$ cat config.mk
export PLATFORM = ihp-sg13g2
export DESIGN_NAME = boreal_learning_sweep
export DESIGN_NICKNAME = d
export VERILOG_FILES = /design/src/rtl/boreal_learning_sweep.sv
export SDC_FILE = /design/constraint.sdc
export NUM_CORES = 1
export LEC_CHECK = 0
export BUFFER_PORTS_ARGS = -buffer_cell sg13g2_buf_2
export CAP_MARGIN = 20
export CORE_ASPECT_RATIO = 0.7
export CORE_MARGIN = 20
export CORE_UTILIZATION = 35
export DETAILED_ROUTE_END_ITERATION = 6
export GPL_TIMING_DRIVEN = 0
export MAX_ROUTING_LAYER = Metal4
export PLACE_DENSITY = 0.46
export RECOVER_POWER = 50
export SLEW_MARGIN = 20
export SYNTH_ARGS = -nofsm -noshare
export SYNTH_HDL_FRONTEND = slang
export SYNTH_SLANG_ARGS = --single-unit
$ cat constraint.sdc
create_clock -name clk -period 11.6 [get_ports clk]
set_input_delay 2.32 -clock clk [delete_from_list [all_inputs] [get_ports clk]]
set_output_delay 2.32 -clock clk [all_outputs]
set_load 0.02 [all_outputs]
$ cat src/rtl/boreal_learning_sweep.sv
// Hebbian learning sweep over a synapse bank: W_new = sat(W + (eps*mu >>> ETA_SHIFT) - (W >>> DECAY_SHIFT)).
// Issues one read per cycle; a three-stage pipeline writes the updated weights back through BRAM port B.
module boreal_learning_sweep #(
  parameter int DATA_W      = 16,
  parameter int N_SYN       = 64,
  parameter int ADDR_W      = 6,
  parameter int ETA_SHIFT   = 10,
  parameter int DECAY_SHIFT = 0,
  parameter int SAT_CNT_W   = 16
) (
  input  logic                     clk,
  input  logic                     rst_n,
  input  logic                     start,
  input  logic                     abort,
  input  logic                     enable_learning,
  input  logic signed [DATA_W-1:0] epsilon,
  output logic                     rd_en,
  output logic [ADDR_W-1:0]        rd_addr,
  input  logic signed [DATA_W-1:0] w_rd_data,
  input  logic signed [DATA_W-1:0] mu_rd_data,
  output logic                     we_b,
  output logic [ADDR_W-1:0]        wr_addr,
  output logic signed [DATA_W-1:0] wr_data,
  output logic                     busy,
  output logic                     done,
  output logic [SAT_CNT_W-1:0]     sat_count
);

  localparam int PW = 2 * DATA_W;
  localparam int SW = 2 * DATA_W + 2;
  localparam logic [ADDR_W-1:0] LAST_ADDR = ADDR_W'(N_SYN - 1);
  localparam logic signed [SW-1:0] MAX_V = {{(SW-DATA_W+1){1'b0}}, {(DATA_W-1){1'b1}}};
  localparam logic signed [SW-1:0] MIN_V = {{(SW-DATA_W+1){1'b1}}, {(DATA_W-1){1'b0}}};

  typedef enum logic [1:0] {IDLE, ISSUE, DRAIN} state_t;

  state_t                    state;
  logic signed [DATA_W-1:0]  eps_q;
  logic                      en_q;
  logic                      rv, v1, ov;
  logic [ADDR_W-1:0]         a0, a1;
  logic signed [PW-1:0]      prod;
  logic signed [DATA_W-1:0]  w1;

  logic signed [PW-1:0]      delta;
  logic signed [DATA_W-1:0]  decay;
  logic signed [SW-1:0]      w_ext, d_ext, k_ext, sum;
  logic                      sat_hi, sat_lo;
  logic signed [DATA_W-1:0]  w_new;

  assign delta = prod >>> ETA_SHIFT;

  generate
    if (DECAY_SHIFT == 0) begin : g_no_decay
      assign decay = '0;
    end else begin : g_decay
      assign decay = w1 >>> DECAY_SHIFT;
    end
  endgenerate

  // Full-width sum so the clamp sees the true value, never a wrapped one.
  assign w_ext  = {{(SW-DATA_W){w1[DATA_W-1]}}, w1};
  assign d_ext  = {{(SW-PW){delta[PW-1]}}, delta};
  assign k_ext  = {{(SW-DATA_W){decay[DATA_W-1]}}, decay};
  assign sum    = w_ext + d_ext - k_ext;
  assign sat_hi = sum > MAX_V;
  assign sat_lo = sum < MIN_V;
  assign w_new  = sat_hi ? MAX_V[DATA_W-1:0] :
                  sat_lo ? MIN_V[DATA_W-1:0] : sum[DATA_W-1:0];

  always_ff @(posedge clk or negedge rst_n) begin
    if (!rst_n) begin
      state     <= IDLE;
      eps_q     <= '0;
      en_q      <= 1'b0;
      rv        <= 1'b0;
      v1        <= 1'b0;
      ov        <= 1'b0;
      a0        <= '0;
      a1        <= '0;
      prod      <= '0;
      w1        <= '0;
      rd_en     <= 1'b0;
      rd_addr   <= '0;
      we_b      <= 1'b0;
      wr_addr   <= '0;
      wr_data   <= '0;
      busy      <= 1'b0;
      done      <= 1'b0;
      sat_count <= '0;
    end else begin
      done <= 1'b0;
      rv   <= rd_en;
      a0   <= rd_addr;
      v1   <= rv;
      a1   <= a0;
      prod <= eps_q * mu_rd_data;
      w1   <= w_rd_data;
      ov   <= v1;
      we_b <= v1 & en_q;
      if (v1 && !abort) begin
        wr_data <= w_new;
        wr_addr <= a1;
        if ((sat_hi || sat_lo) && (sat_count != '1))
          sat_count <= sat_count + SAT_CNT_W'(1);
      end

      case (state)
        IDLE: begin
          // The done cycle is also IDLE; a start there is dropped, not queued.
          if (start && !done) begin
            state     <= ISSUE;
            eps_q     <= epsilon;
            en_q      <= enable_learning;
            sat_count <= '0;
            rd_en     <= 1'b1;
            rd_addr   <= '0;
            busy      <= 1'b1;
          end
        end
        ISSUE: begin
          if (rd_addr == LAST_ADDR) begin
            rd_en <= 1'b0;
            state <= DRAIN;
          end else begin
            rd_addr <= rd_addr + ADDR_W'(1);
          end
        end
        DRAIN: begin
          // Final write is on the port this cycle and nothing is behind it.
          if (ov && !v1 && !rv) begin
            done  <= 1'b1;
            busy  <= 1'b0;
            state <= IDLE;
          end
        end
        default: state <= IDLE;
      endcase

      if (abort && state != IDLE) begin
        state <= IDLE;
        rd_en <= 1'b0;
        busy  <= 1'b0;
        done  <= 1'b0;
        rv    <= 1'b0;
        v1    <= 1'b0;
        ov    <= 1'b0;
        we_b  <= 1'b0;
      end
    end
  end

endmodule

==> reports/results.ini, run 1 <==
[synth]
synthTopCellsByArea = xnor2_1 (18%), dfrbpq_1 (18%), nand2_1 (9.3%)
synth_ff_type = dfrbpq_1
ys_ff_latch = 120
syn_area_per_cell_um2 = 12.0
netlist_area_mm2 = 0.0326
netlist.area_leader.share_pct = 18.4
yosys.cell_count.top_type = nand2_1
synth_nets = 2759
yosys_warnings = 1
ys_seq_area_share_pct = 18.1
synth_cell_type_count = 35
synthTopCellsByCount = nand2_1 (417), xnor2_1 (412), o21ai_1 (256)
synth_cells = 2706
yosysTopAreaCell = xnor2_1

[setup_path]
reg2reg_depth = 36
cp.arrival_ns = 8.09
path_depth = 40
r2r_setup_slack_ns = 5.75
path_buf_inv = 11
cp.required_ns = 11.77
crit_slowest_cell = nor4_2
crit_start = mu_rd_data[1]
start_kind = primary input
crit_fanout = 8
end_kind = register
rr_endpoint = prod[31]
path_delay_family = compound AO/OA/AOI/OAI gates
max_stage_delay_ns = 0.44
path_class = primary input to register
critPathMostFrequentCell = o21ai_1
crit_end = prod[31]
timing.rr.start = eps_q[7]

[floorplanning]
core_area_mm2 = 0.0909
start_util_pct = 35.8
fp.dieH_um = 295
ioPinCount = 101
num_rows = 66
die_x_um = 405
die_area_mm2 = 0.119
nWellTaps = 0

[outcome]
violations = max-fanout violations
outcome = finished, violations left

[clock_tree]
ctsHoldBuffers = 0
cts_buffers = 49
htree_num_levels = 5
clkTransAtPathRegs_ns = 0.02
cts-root-buf = buf_16
cts_tree = built
postCtsSetupBuffers = 0
worstSkewPairLatency_ns = 0.31
cts_sinks = 120
cts_max_path_buffers = 3
ctsResizeCount = 0

[detailed_routing]
drt-pass1-iter-count = 5
drt-total-wl_um = 88900
drc = 0
ant_nets = 0
wl_per_cell_um = 29.8
initialDrtViolationCount = 880
routed-via-count = 18200
vias_per_cell = 6.10

[worst_hold_path]
worst_hold_path_type = register to register

[global_routing]
grt_pass1_wl_um = 132000
grt_pass1_vias = 18500
antenna_found_initial = 1
gr-total-overflow = 0
track_usage_pct = 13.3
grt_max_degree = 17

[timing]
drv_slew = 0
relSlewSlack_pct = 80.4
hold_viol = 0
max_freq_ghz = 0.126
worst_slew_pin_slew_ns = 0.492
tns_ns = 0
finalCritPeriodShare_pct = 68.3
rsz0062_at_grt = false
skew_ns = 0.0175
drv_fanout = 1
post-route-min-period_ns = 7.92
worst_hold_slack_ns = 0.189
final-setup-viol-count = 0

[final_layout]
finalNonFillerCells = 2980
antenna_cells = 0
multiInputGateArea_mm2 = 0.0237
ff_latch_area_mm2 = 0.00588
nets = 3027
area_growth_pct = 12.0
drive_above_1_share_pct = 6.88
nFillCells = 5978

[place]
port_buffers = 88
gp_congestion = 0.586
dp.cells = 2923
post-dp-hpwl_um = 75200

[run]
cap_violations = 0

==> metal layers <==
metal	vias to the layer above	routed length, um	global-route usage (%)
Metal5	-	0	-
Metal2	8314	39100	19.4
Metal1	9500	-	-
Metal3	354	47600	18.9
Metal4	0	2100	0.0537
==> worst min-delay path by stage <==
stage | startpoint | depth (start not counted) | end | slack [ns]
3_5_place_dp | a0[5] | 0 | a1[5] | 0.18
3_3_place_gp | a0[0] | 0 | a1[0] | 0.18
5_1_grt | a0[5] | 0 | a1[5] | 0.19
4_1_cts | a0[0] | 0 | a1[0] | 0.19
6_report | a0[1] | 0 | a1[1] | 0.19
2_1_floorplan | a0[0] | 0 | a1[0] | 0.18
==> logic make-up (layout without fill, tap and decap cells) <==
group                     after synthesis  in the layout  share of synthesized area, %
and+or+nand+nor                      1100           1100                          27.9
AOI/OAI and AO/OA                     578            578                          17.7
xor gates and xnor gates              577            577                          25.7
buffers and inverters                 302            576                          9.04
DFF                                   120            120                          18.1
muxes                                  29             29                          1.62
==> registers in the layout (all words and copies together) (netlist names), 2 cells and up <==
signal     count
eps_q         16
a1             6
rd_addr        6
w1            16
prod          22
state          2
wr_data       16
sat_count     16
a0             6
wr_addr        6
==> layout make-up <==
class | instances | share of cell area, %
multi-input combinational | 2284 | 65.1
sequential | 120 | 16.1
buffer | 230 | 7.00
clock buffer | 49 | 6.10
timing repair buffer | 217 | 4.49
inverter | 72 | 1.07
clock inverter | 8 | 0.119
==> worst register-to-register path, delay by kind of cell (launching register included) <==
kind / cells / stage delay (ns)
flip-flops: 1 / 0.18
XOR/XNOR: 4 / 0.63
buffers and inverters: 8 / 1.47
AND/OR/NAND/NOR: 8 / 1.08
AO/OA/AOI/OAI: 15 / 2.09
multiplexers: 1 / 0.23
==> stage by stage <==
step,util (%),area (um2),worst slack [ns]
2_1_floorplan,-,32600,5.32
3_3_place_gp,36.7,33400,4.10
3_5_place_dp,37.7,34300,3.46
4_1_cts,40.2,36600,3.77
5_1_grt,40.1,36500,3.20
6_report,40.1,36500,3.68
==> cell usage in the layout, fill, tap and decap left out, types with 15 or more instances in the layout <==
cell | Yosys | final
nor2b_1 | 34 | 34
nor3_1 | 49 | 49
buf_2 | 39 | 73
buf_1 | 137 | 320
nor2_1 | 241 | 241
a21o_1 | 61 | 61
xor2_1 | 165 | 165
nand3_1 | 41 | 41
a221oi_1 | 22 | 22
or2_1 | 64 | 64
a22oi_1 | 57 | 57
buf_16 | 3 | 52
and2_1 | 86 | 86
a21oi_1 | 170 | 170
buf_8 | 36 | 36
nand2b_1 | 68 | 68
buf_4 | 15 | 15
inv_1 | 72 | 80
nand4_1 | 33 | 33
xnor2_1 | 412 | 412
dfrbpq_1 | 120 | 120
nand2_1 | 417 | 417
mux2_1 | 29 | 29
o21ai_1 | 256 | 256
Power of run 1 is not shown: default switching activity piles up to over one toggle a cycle in this logic, so the estimate is an artifact.
==> inputs of run 2 (changes only) <==
==> constraint.sdc (replaced) <==
create_clock -name clk -period 7.3 [get_ports clk]
set_input_delay 1.46 -clock clk [delete_from_list [all_inputs] [get_ports clk]]
set_output_delay 1.46 -clock clk [all_outputs]
set_load 0.02 [all_outputs]
==> run 2 against run 1 <==
  * Critical endpoint unchanged
  * Cell area grew 0.10%
  * Critical path type unchanged
  * Critical path depth is the same
  * Register-to-register slack lost 4.3 ns
  * Core utilization is essentially flat
  * Via count grew 0.13%
  * The run still ends with max-fanout violations unresolved
  * Worst hold slack is essentially flat
  * Flip-flop and latch count is the same
  * Worst setup slack lost 3.2 ns
  * Routed wire length is essentially flat
==> reports/results.ini, run 2 (same netlist as run 1, synthesis figures left out) <==
[outcome]
outcome = finished, violations left
violations = max-fanout violations

[clock_tree]
cts_buffers = 49  ; unchanged
ctsHoldBuffers = 0  ; unchanged
cts_max_path_buffers = 3  ; unchanged
cts_sinks = 120  ; unchanged
worstSkewPairLatency_ns = 0.31  ; about the same
htree_num_levels = 5  ; unchanged
clkTransAtPathRegs_ns = 0.02  ; about the same
cts-root-buf = buf_16
cts_tree = built

[final_layout]
antenna_cells = 0  ; unchanged
largest_reg_flops = 22  ; unchanged
mostFrequentLayoutCell = nand2_1
final_cell_mix = nand2_1 (417), xnor2_1 (412), buf_1 (318)
regMostFlops = prod
area_growth_pct = 12.1
nFillCells = 5976  ; -0.033%
nets = 3028  ; +0.033%
fin_util_pct = 40.2  ; +0.042 points
drive_above_1_share_pct = 7.01  ; +0.13 points

[run]
cap_violations = 0  ; unchanged

[detailed_routing]
initialDrtViolationCount = 869  ; -1.3%
routed-via-count = 18200  ; +0.13%
wl_per_cell_um = 29.8  ; about the same
drt-pass1-iter-count = 5  ; unchanged
drc = 0  ; unchanged
drt-total-wl_um = 88900  ; about the same
ant_nets = 0  ; unchanged
vias_per_cell = 6.10  ; about the same

[worst_hold_path]
hold_end = a1[0]
hp-start = a0[0]
holdPathStages = 0  ; unchanged
worst_hold_path_type = register to register

[setup_path]
crit_slowest_cell = o21ai_1
critPathMostFrequentCell = o21ai_1
cp.required_ns = 7.47  ; -4.30 ns
reg2reg_depth = 37  ; +2.8%
path_class = primary input to register
rr_endpoint = prod[31]
end_kind = register
path_delay_family = compound AO/OA/AOI/OAI gates
max_stage_delay_ns = 0.25  ; -0.19 ns
crit_fanout = 8  ; unchanged
r2r_setup_slack_ns = 1.50  ; -4.25 ns
path_buf_inv = 10  ; -1
cp.arrival_ns = 6.99  ; -1.10 ns
timing.rr.start = eps_q[7]
start_kind = primary input

[global_routing]
grt_max_degree = 17  ; unchanged
use_metal2_pct = 19.4  ; unchanged
busiest_layer = Metal2
grt_pass1_wl_um = 132000  ; unchanged
track_usage_pct = 13.3  ; unchanged
metal3_usage_pct = 18.9  ; unchanged
grt_pass1_vias = 18500  ; unchanged
gr-total-overflow = 0  ; unchanged
metal4_usage_pct = 0.0537  ; unchanged
antenna_found_initial = 1  ; unchanged

[timing]
drv_slew = 0  ; unchanged
rsz0062_at_grt = false
relSlewSlack_pct = 79.5  ; -0.93 points
hold_viol = 0  ; unchanged
tns_ns = 0  ; unchanged
drv_fanout = 1  ; unchanged
final-setup-viol-count = 0  ; unchanged
worst_slew_pin_slew_ns = 0.515  ; +0.0233 ns
max_freq_ghz = 0.147
finalCritPeriodShare_pct = 93.4
skew_ns = 0.0175  ; -0.0000688 ns
post-route-min-period_ns = 6.82

[floorplanning]
die_x_um = 405  ; unchanged
nWellTaps = 0  ; unchanged
fp.dieH_um = 295  ; unchanged
ioPinCount = 101  ; unchanged
core_area_mm2 = 0.0909  ; unchanged
die_area_mm2 = 0.119  ; unchanged
num_rows = 66  ; unchanged
start_util_pct = 35.8  ; unchanged

[place]
post-dp-hpwl_um = 75200  ; unchanged
gp_congestion = 0.586  ; unchanged
port_buffers = 88  ; unchanged

## run 2: changes by cell type in the layout (fill, tap and decap cells not counted)
cell	before	now
buf_8	36	37
nor4_1	11	10
buf_1	320	318
buf_2	73	75
nor4_2	1	2
## run 2: timing repair
item,in CTS,in global routing
gates resized for setup,0,3
setup buffers,0,1
setup endpoints to repair,0,2
## run 2: final cells by class
type	instances	area, um2	area share (%)
inverter	72	392	1.07
buffer	230	2550	6.99
sequential	120	5880	16.1
timing repair buffer	218	1660	4.56
clock inverter	8	43.5	0.119
clock buffer	49	2220	6.09
multi-input combinational	2284	23700	65.1
## run 2: through the flow
step / hold slack (ns) / std cells / instance area (um2) / setup WS [ns]
after floorplan: 0.184 / 2706 / 32600 / 1.88
after detailed placement: 0.184 / 2923 / 34300 / 0.0168
after global routing: 0.189 / 2981 / 36500 / 0.0320
after CTS: 0.187 / 2980 / 36600 / 0.330
final: 0.189 / 2981 / 36500 / 0.481
after global placement: 0.184 / 2794 / 33400 / 0.661
## run 2: worst reg2reg max path: cells and delay by family (launching register included)
kind / cells / stage delay [ns]
buffers and inverters: 9 / 1.61
flip-flops: 1 / 0.18
XOR/XNOR: 4 / 0.63
AO/OA/AOI/OAI: 14 / 1.97
AND/OR/NAND/NOR: 9 / 1.10
multiplexers: 1 / 0.15
## run 2: worst max path at each step
| stage | start | depth (start not counted) | slack, ns | endpoint |
|---|---|---|---|---|
| 3_3_place_gp | mu_rd_data[3] | 35 | 0.66 | prod[31] |
| 4_1_cts | mu_rd_data[1] | 40 | 0.33 | prod[31] |
| 5_1_grt | mu_rd_data[1] | 41 | 0.03 | prod[31] |
| 3_5_place_dp | mu_rd_data[1] | 40 | 0.02 | prod[31] |
| 6_report | mu_rd_data[1] | 40 | 0.48 | prod[31] |
| 2_1_floorplan | mu_rd_data[1] | 37 | 1.88 | prod[31] |
## run 2: metal layers
metal / vias to the layer above / wire (um) / part of all wire [%]
Metal1: 9497 / - / -
Metal2: 8324 / 39000 / 44
Metal3: 371 / 47700 / 54
Metal4: 0 / 2180 / 2.5
Metal5: - / 0 / 0
Power of run 2 is left out for the same reason.
==> inputs of run 3 (changes only) <==
--- a/config.mk
+++ b/config.mk
@@ -5,15 +5,15 @@
 export SDC_FILE = /design/constraint.sdc
 export NUM_CORES = 1
 export LEC_CHECK = 0
+export ABC_AREA = 1
 export BUFFER_PORTS_ARGS = -buffer_cell sg13g2_buf_2
 export CAP_MARGIN = 20
-export CORE_ASPECT_RATIO = 0.7
 export CORE_MARGIN = 20
 export CORE_UTILIZATION = 35
 export DETAILED_ROUTE_END_ITERATION = 6
 export GPL_TIMING_DRIVEN = 0
 export MAX_ROUTING_LAYER = Metal4
-export PLACE_DENSITY = 0.46
+export PLACE_DENSITY = 0.56
 export RECOVER_POWER = 50
 export SLEW_MARGIN = 20
 export SYNTH_ARGS = -nofsm -noshare
==> run 3 against run 2 <==
  * The run still ends with max-fanout violations unresolved
  * Sequential share of layout area is 1.8 points higher
  * Critical path depth is 6 higher
  * Non-clock buffer count is 193 lower
  * Clock skew is 0.011 ns higher
  * Synthesized cell count is 6.9% lower
  * Via count is 16% lower
  * Critical path type unchanged
  * Highest routed layer unchanged
==> reports/results.ini, run 3 <==
[timing]
final-setup-viol-count = 0  ; unchanged
hold_viol = 0  ; unchanged
max_freq_ghz = 0.193  ; +31%
skew_ns = 0.0286  ; +0.0111 ns
rsz0062_at_grt = false
finalCritPeriodShare_pct = 71.1  ; -22 points
drv_fanout = 1  ; unchanged
tns_ns = 0  ; unchanged
post-route-min-period_ns = 5.19  ; -1.63 ns
relSlewSlack_pct = 84.3  ; +4.8 points
worst_hold_slack_ns = 0.189  ; -0.000387 ns
worst_slew_pin_slew_ns = 0.394  ; -0.121 ns
drv_slew = 0  ; unchanged

[final_layout]
area_growth_pct = 11.9
drive_above_1_share_pct = 7.86  ; +0.84 points
largest_reg_flops = 22  ; unchanged
nFillCells = 5352  ; -10%
antenna_cells = 0  ; unchanged
mostFrequentLayoutCell = nand2_1
ff_latch_area_mm2 = 0.00588  ; unchanged
nets = 2784  ; -8.1%
multiInputGateArea_mm2 = 0.0206  ; -13%
regMostFlops = prod
final_cell_mix = nand2_1 (499), xnor2_1 (290), inv_1 (267)

[detailed_routing]
wl_per_cell_um = 23.1  ; -22%
vias_per_cell = 5.61  ; -8.1%
wl_metal2_um = 31300  ; -20%
drt-pass1-iter-count = 5  ; unchanged
metal4WireLength_um = 1410  ; -35%
routed-via-count = 15400  ; -16%
ant_nets = 0  ; unchanged
drt-total-wl_um = 63300  ; -29%
metal3_length_um = 30600  ; -36%
top_layer = Metal4
drc = 0  ; unchanged
initialDrtViolationCount = 525  ; -40%

[floorplanning]
die_area_mm2 = 0.109  ; -9.1%
ioPinCount = 101  ; unchanged
start_util_pct = 35.8  ; -0.040 points
num_rows = 75  ; +14%
nWellTaps = 0  ; unchanged
fp.dieH_um = 329  ; +12%
core_area_mm2 = 0.0819  ; -9.9%
die_x_um = 329  ; -19%

[global_routing]
track_usage_pct = 10.6  ; -2.7 points
grt_pass1_vias = 15900  ; -14%
grt_pass1_wl_um = 99300  ; -25%
antenna_found_initial = 0  ; -1
gr-total-overflow = 0  ; unchanged
grt_max_degree = 17  ; unchanged

[clock_tree]
cts-root-buf = buf_16
ctsHoldBuffers = 0  ; unchanged
clkTransAtPathRegs_ns = 0.02  ; about the same
cts_max_path_buffers = 3  ; unchanged
postCtsSetupBuffers = 0  ; unchanged
cts_tree = built
cts_sinks = 120  ; unchanged
worstSkewPairLatency_ns = 0.30  ; about the same
htree_num_levels = 5  ; unchanged
cts_buffers = 49  ; unchanged
ctsResizeCount = 0  ; unchanged

[synth]
netlist_area_mm2 = 0.0293  ; -10%
yosys_warnings = 1  ; unchanged
synth-simple-area-share_pct = 32.0  ; +4.1 points
synth_cell_type_count = 33  ; -5.7%
syn_area_per_cell_um2 = 11.6  ; -3.2%
yosys.cell_count.top_type = nand2_1
netlist.area_leader.share_pct = 20.1  ; +1.7 points
synthTopCellsByCount = nand2_1 (499), xnor2_1 (290), inv_1 (259)
synthMuxAreaShare_pct = 1.18  ; -0.44 points
ys_ff_latch = 120  ; unchanged
synth-xor-area-share_pct = 25.3  ; -0.47 points
yosysTopAreaCell = dfrbpq_1
synth_comb_area_leader = simple AND/OR/NAND/NOR gates
synthTopCellsByArea = dfrbpq_1 (20%), xnor2_1 (14%), nand2_1 (12%)
ys_seq_area_share_pct = 20.1  ; +2.0 points
synth_nets = 2571  ; -6.8%
synth_ff_type = dfrbpq_1
synth_cells = 2518  ; -6.9%
synth_compound_area_share_pct = 11.9  ; -5.8 points

[outcome]
violations = max-fanout violations
outcome = finished, violations left

[setup_path]
crit_slowest_cell = a21oi_1
reg2reg_depth = 36  ; -2.7%
path_class = primary input to register
cp.arrival_ns = 5.37  ; -1.62 ns
end_kind = register
max_stage_delay_ns = 0.31  ; +0.06 ns
cp.required_ns = 7.48  ; about the same
start_kind = primary input
crit_fanout = 8  ; unchanged

[place]
port_buffers = 84  ; -4.5%
gp_congestion = 0.581  ; -0.89%
post-dp-hpwl_um = 53700  ; -29%

[worst_hold_path]
worst_hold_path_type = register to register
holdPathStages = 0  ; unchanged

[run]
cap_violations = 0  ; unchanged

[run 3: cell types whose count changed after synthesis, sizes merged, moves of 30 or more]
| cell | before | now |
|---|---|---|
| nor2b | 34 | 66 |
| xnor2 | 412 | 290 |
| or2 | 64 | 9 |
| inv | 72 | 271 |
| nand3 | 41 | 135 |
| buf | 230 | 93 |
| a22oi | 57 | 15 |
| nand4 | 33 | 3 |
| nand2 | 428 | 554 |
| o21ai | 256 | 89 |
| xor2 | 165 | 220 |
[run 3: routing by layer]
| metal | vias to the layer above | global-route usage (%) |
|---|---|---|
| Metal2 | 6765 | 16.8 |
| Metal4 | 0 | 0.165 |
| Metal3 | 210 | 13.8 |
| Metal5 | - | - |
| Metal1 | 8378 | - |
[run 3: critical path, delay by kind of cell]
family                 cells  cell delay, ns
AND/OR/NAND/NOR           36            2.70
AO/OA/AOI/OAI              4            0.71
buffers and inverters      6            0.49
[run 3: kinds of logic (layout without fill, tap and decap cells)]
logic type / count (synthesis) / count (layout)
XOR/XNOR: 510 / 510
buffers and inverters: 364 / 583
flip-flops: 120 / 120
multiplexers: 19 / 19
AO/OA/AOI/OAI: 350 / 350
AND/OR/NAND/NOR: 1155 / 1155
[run 3: path summary, 6_finish.rpt]
| path | startpoint | to | slack [ns] |
|---|---|---|---|
| worst max-delay path | mu_rd_data[5] | prod[31] | 2.11 |
| worst min-delay path | a0[0] | a1[0] | 0.19 |
| worst max register to register | eps_q[4] | prod[31] | 2.98 |
| worst min register to register | a0[0] | a1[0] | 0.19 |
| max in group asynchronous | rst_n | a0[5] | 4.72 |
| min in group asynchronous | rst_n | w1[15] | 1.61 |
[run 3: final cells by class]
cell class / count / share of cell area (%)
Clock buffer: 49 / 6.78
Timing Repair Buffer: 162 / 3.72
Multi-Input combinational cell: 2034 / 62.9
Buffer: 93 / 3.94
Clock inverter: 8 / 0.133
Inverter: 271 / 4.61
Sequential cell: 120 / 17.9
[run 3: metrics by stage]
stage	cell area (um2)	setup WS [ns]	utilization, %	cells
6_report	32800	2.11	40.0	2737
5_1_grt	32800	1.67	40.0	2737
4_1_cts	32900	2.00	40.2	2737
3_5_place_dp	30600	1.71	37.4	2680
3_3_place_gp	30100	1.99	36.7	2602
2_1_floorplan	29300	2.82	-	2518
Power of run 3 is left out for the same reason.
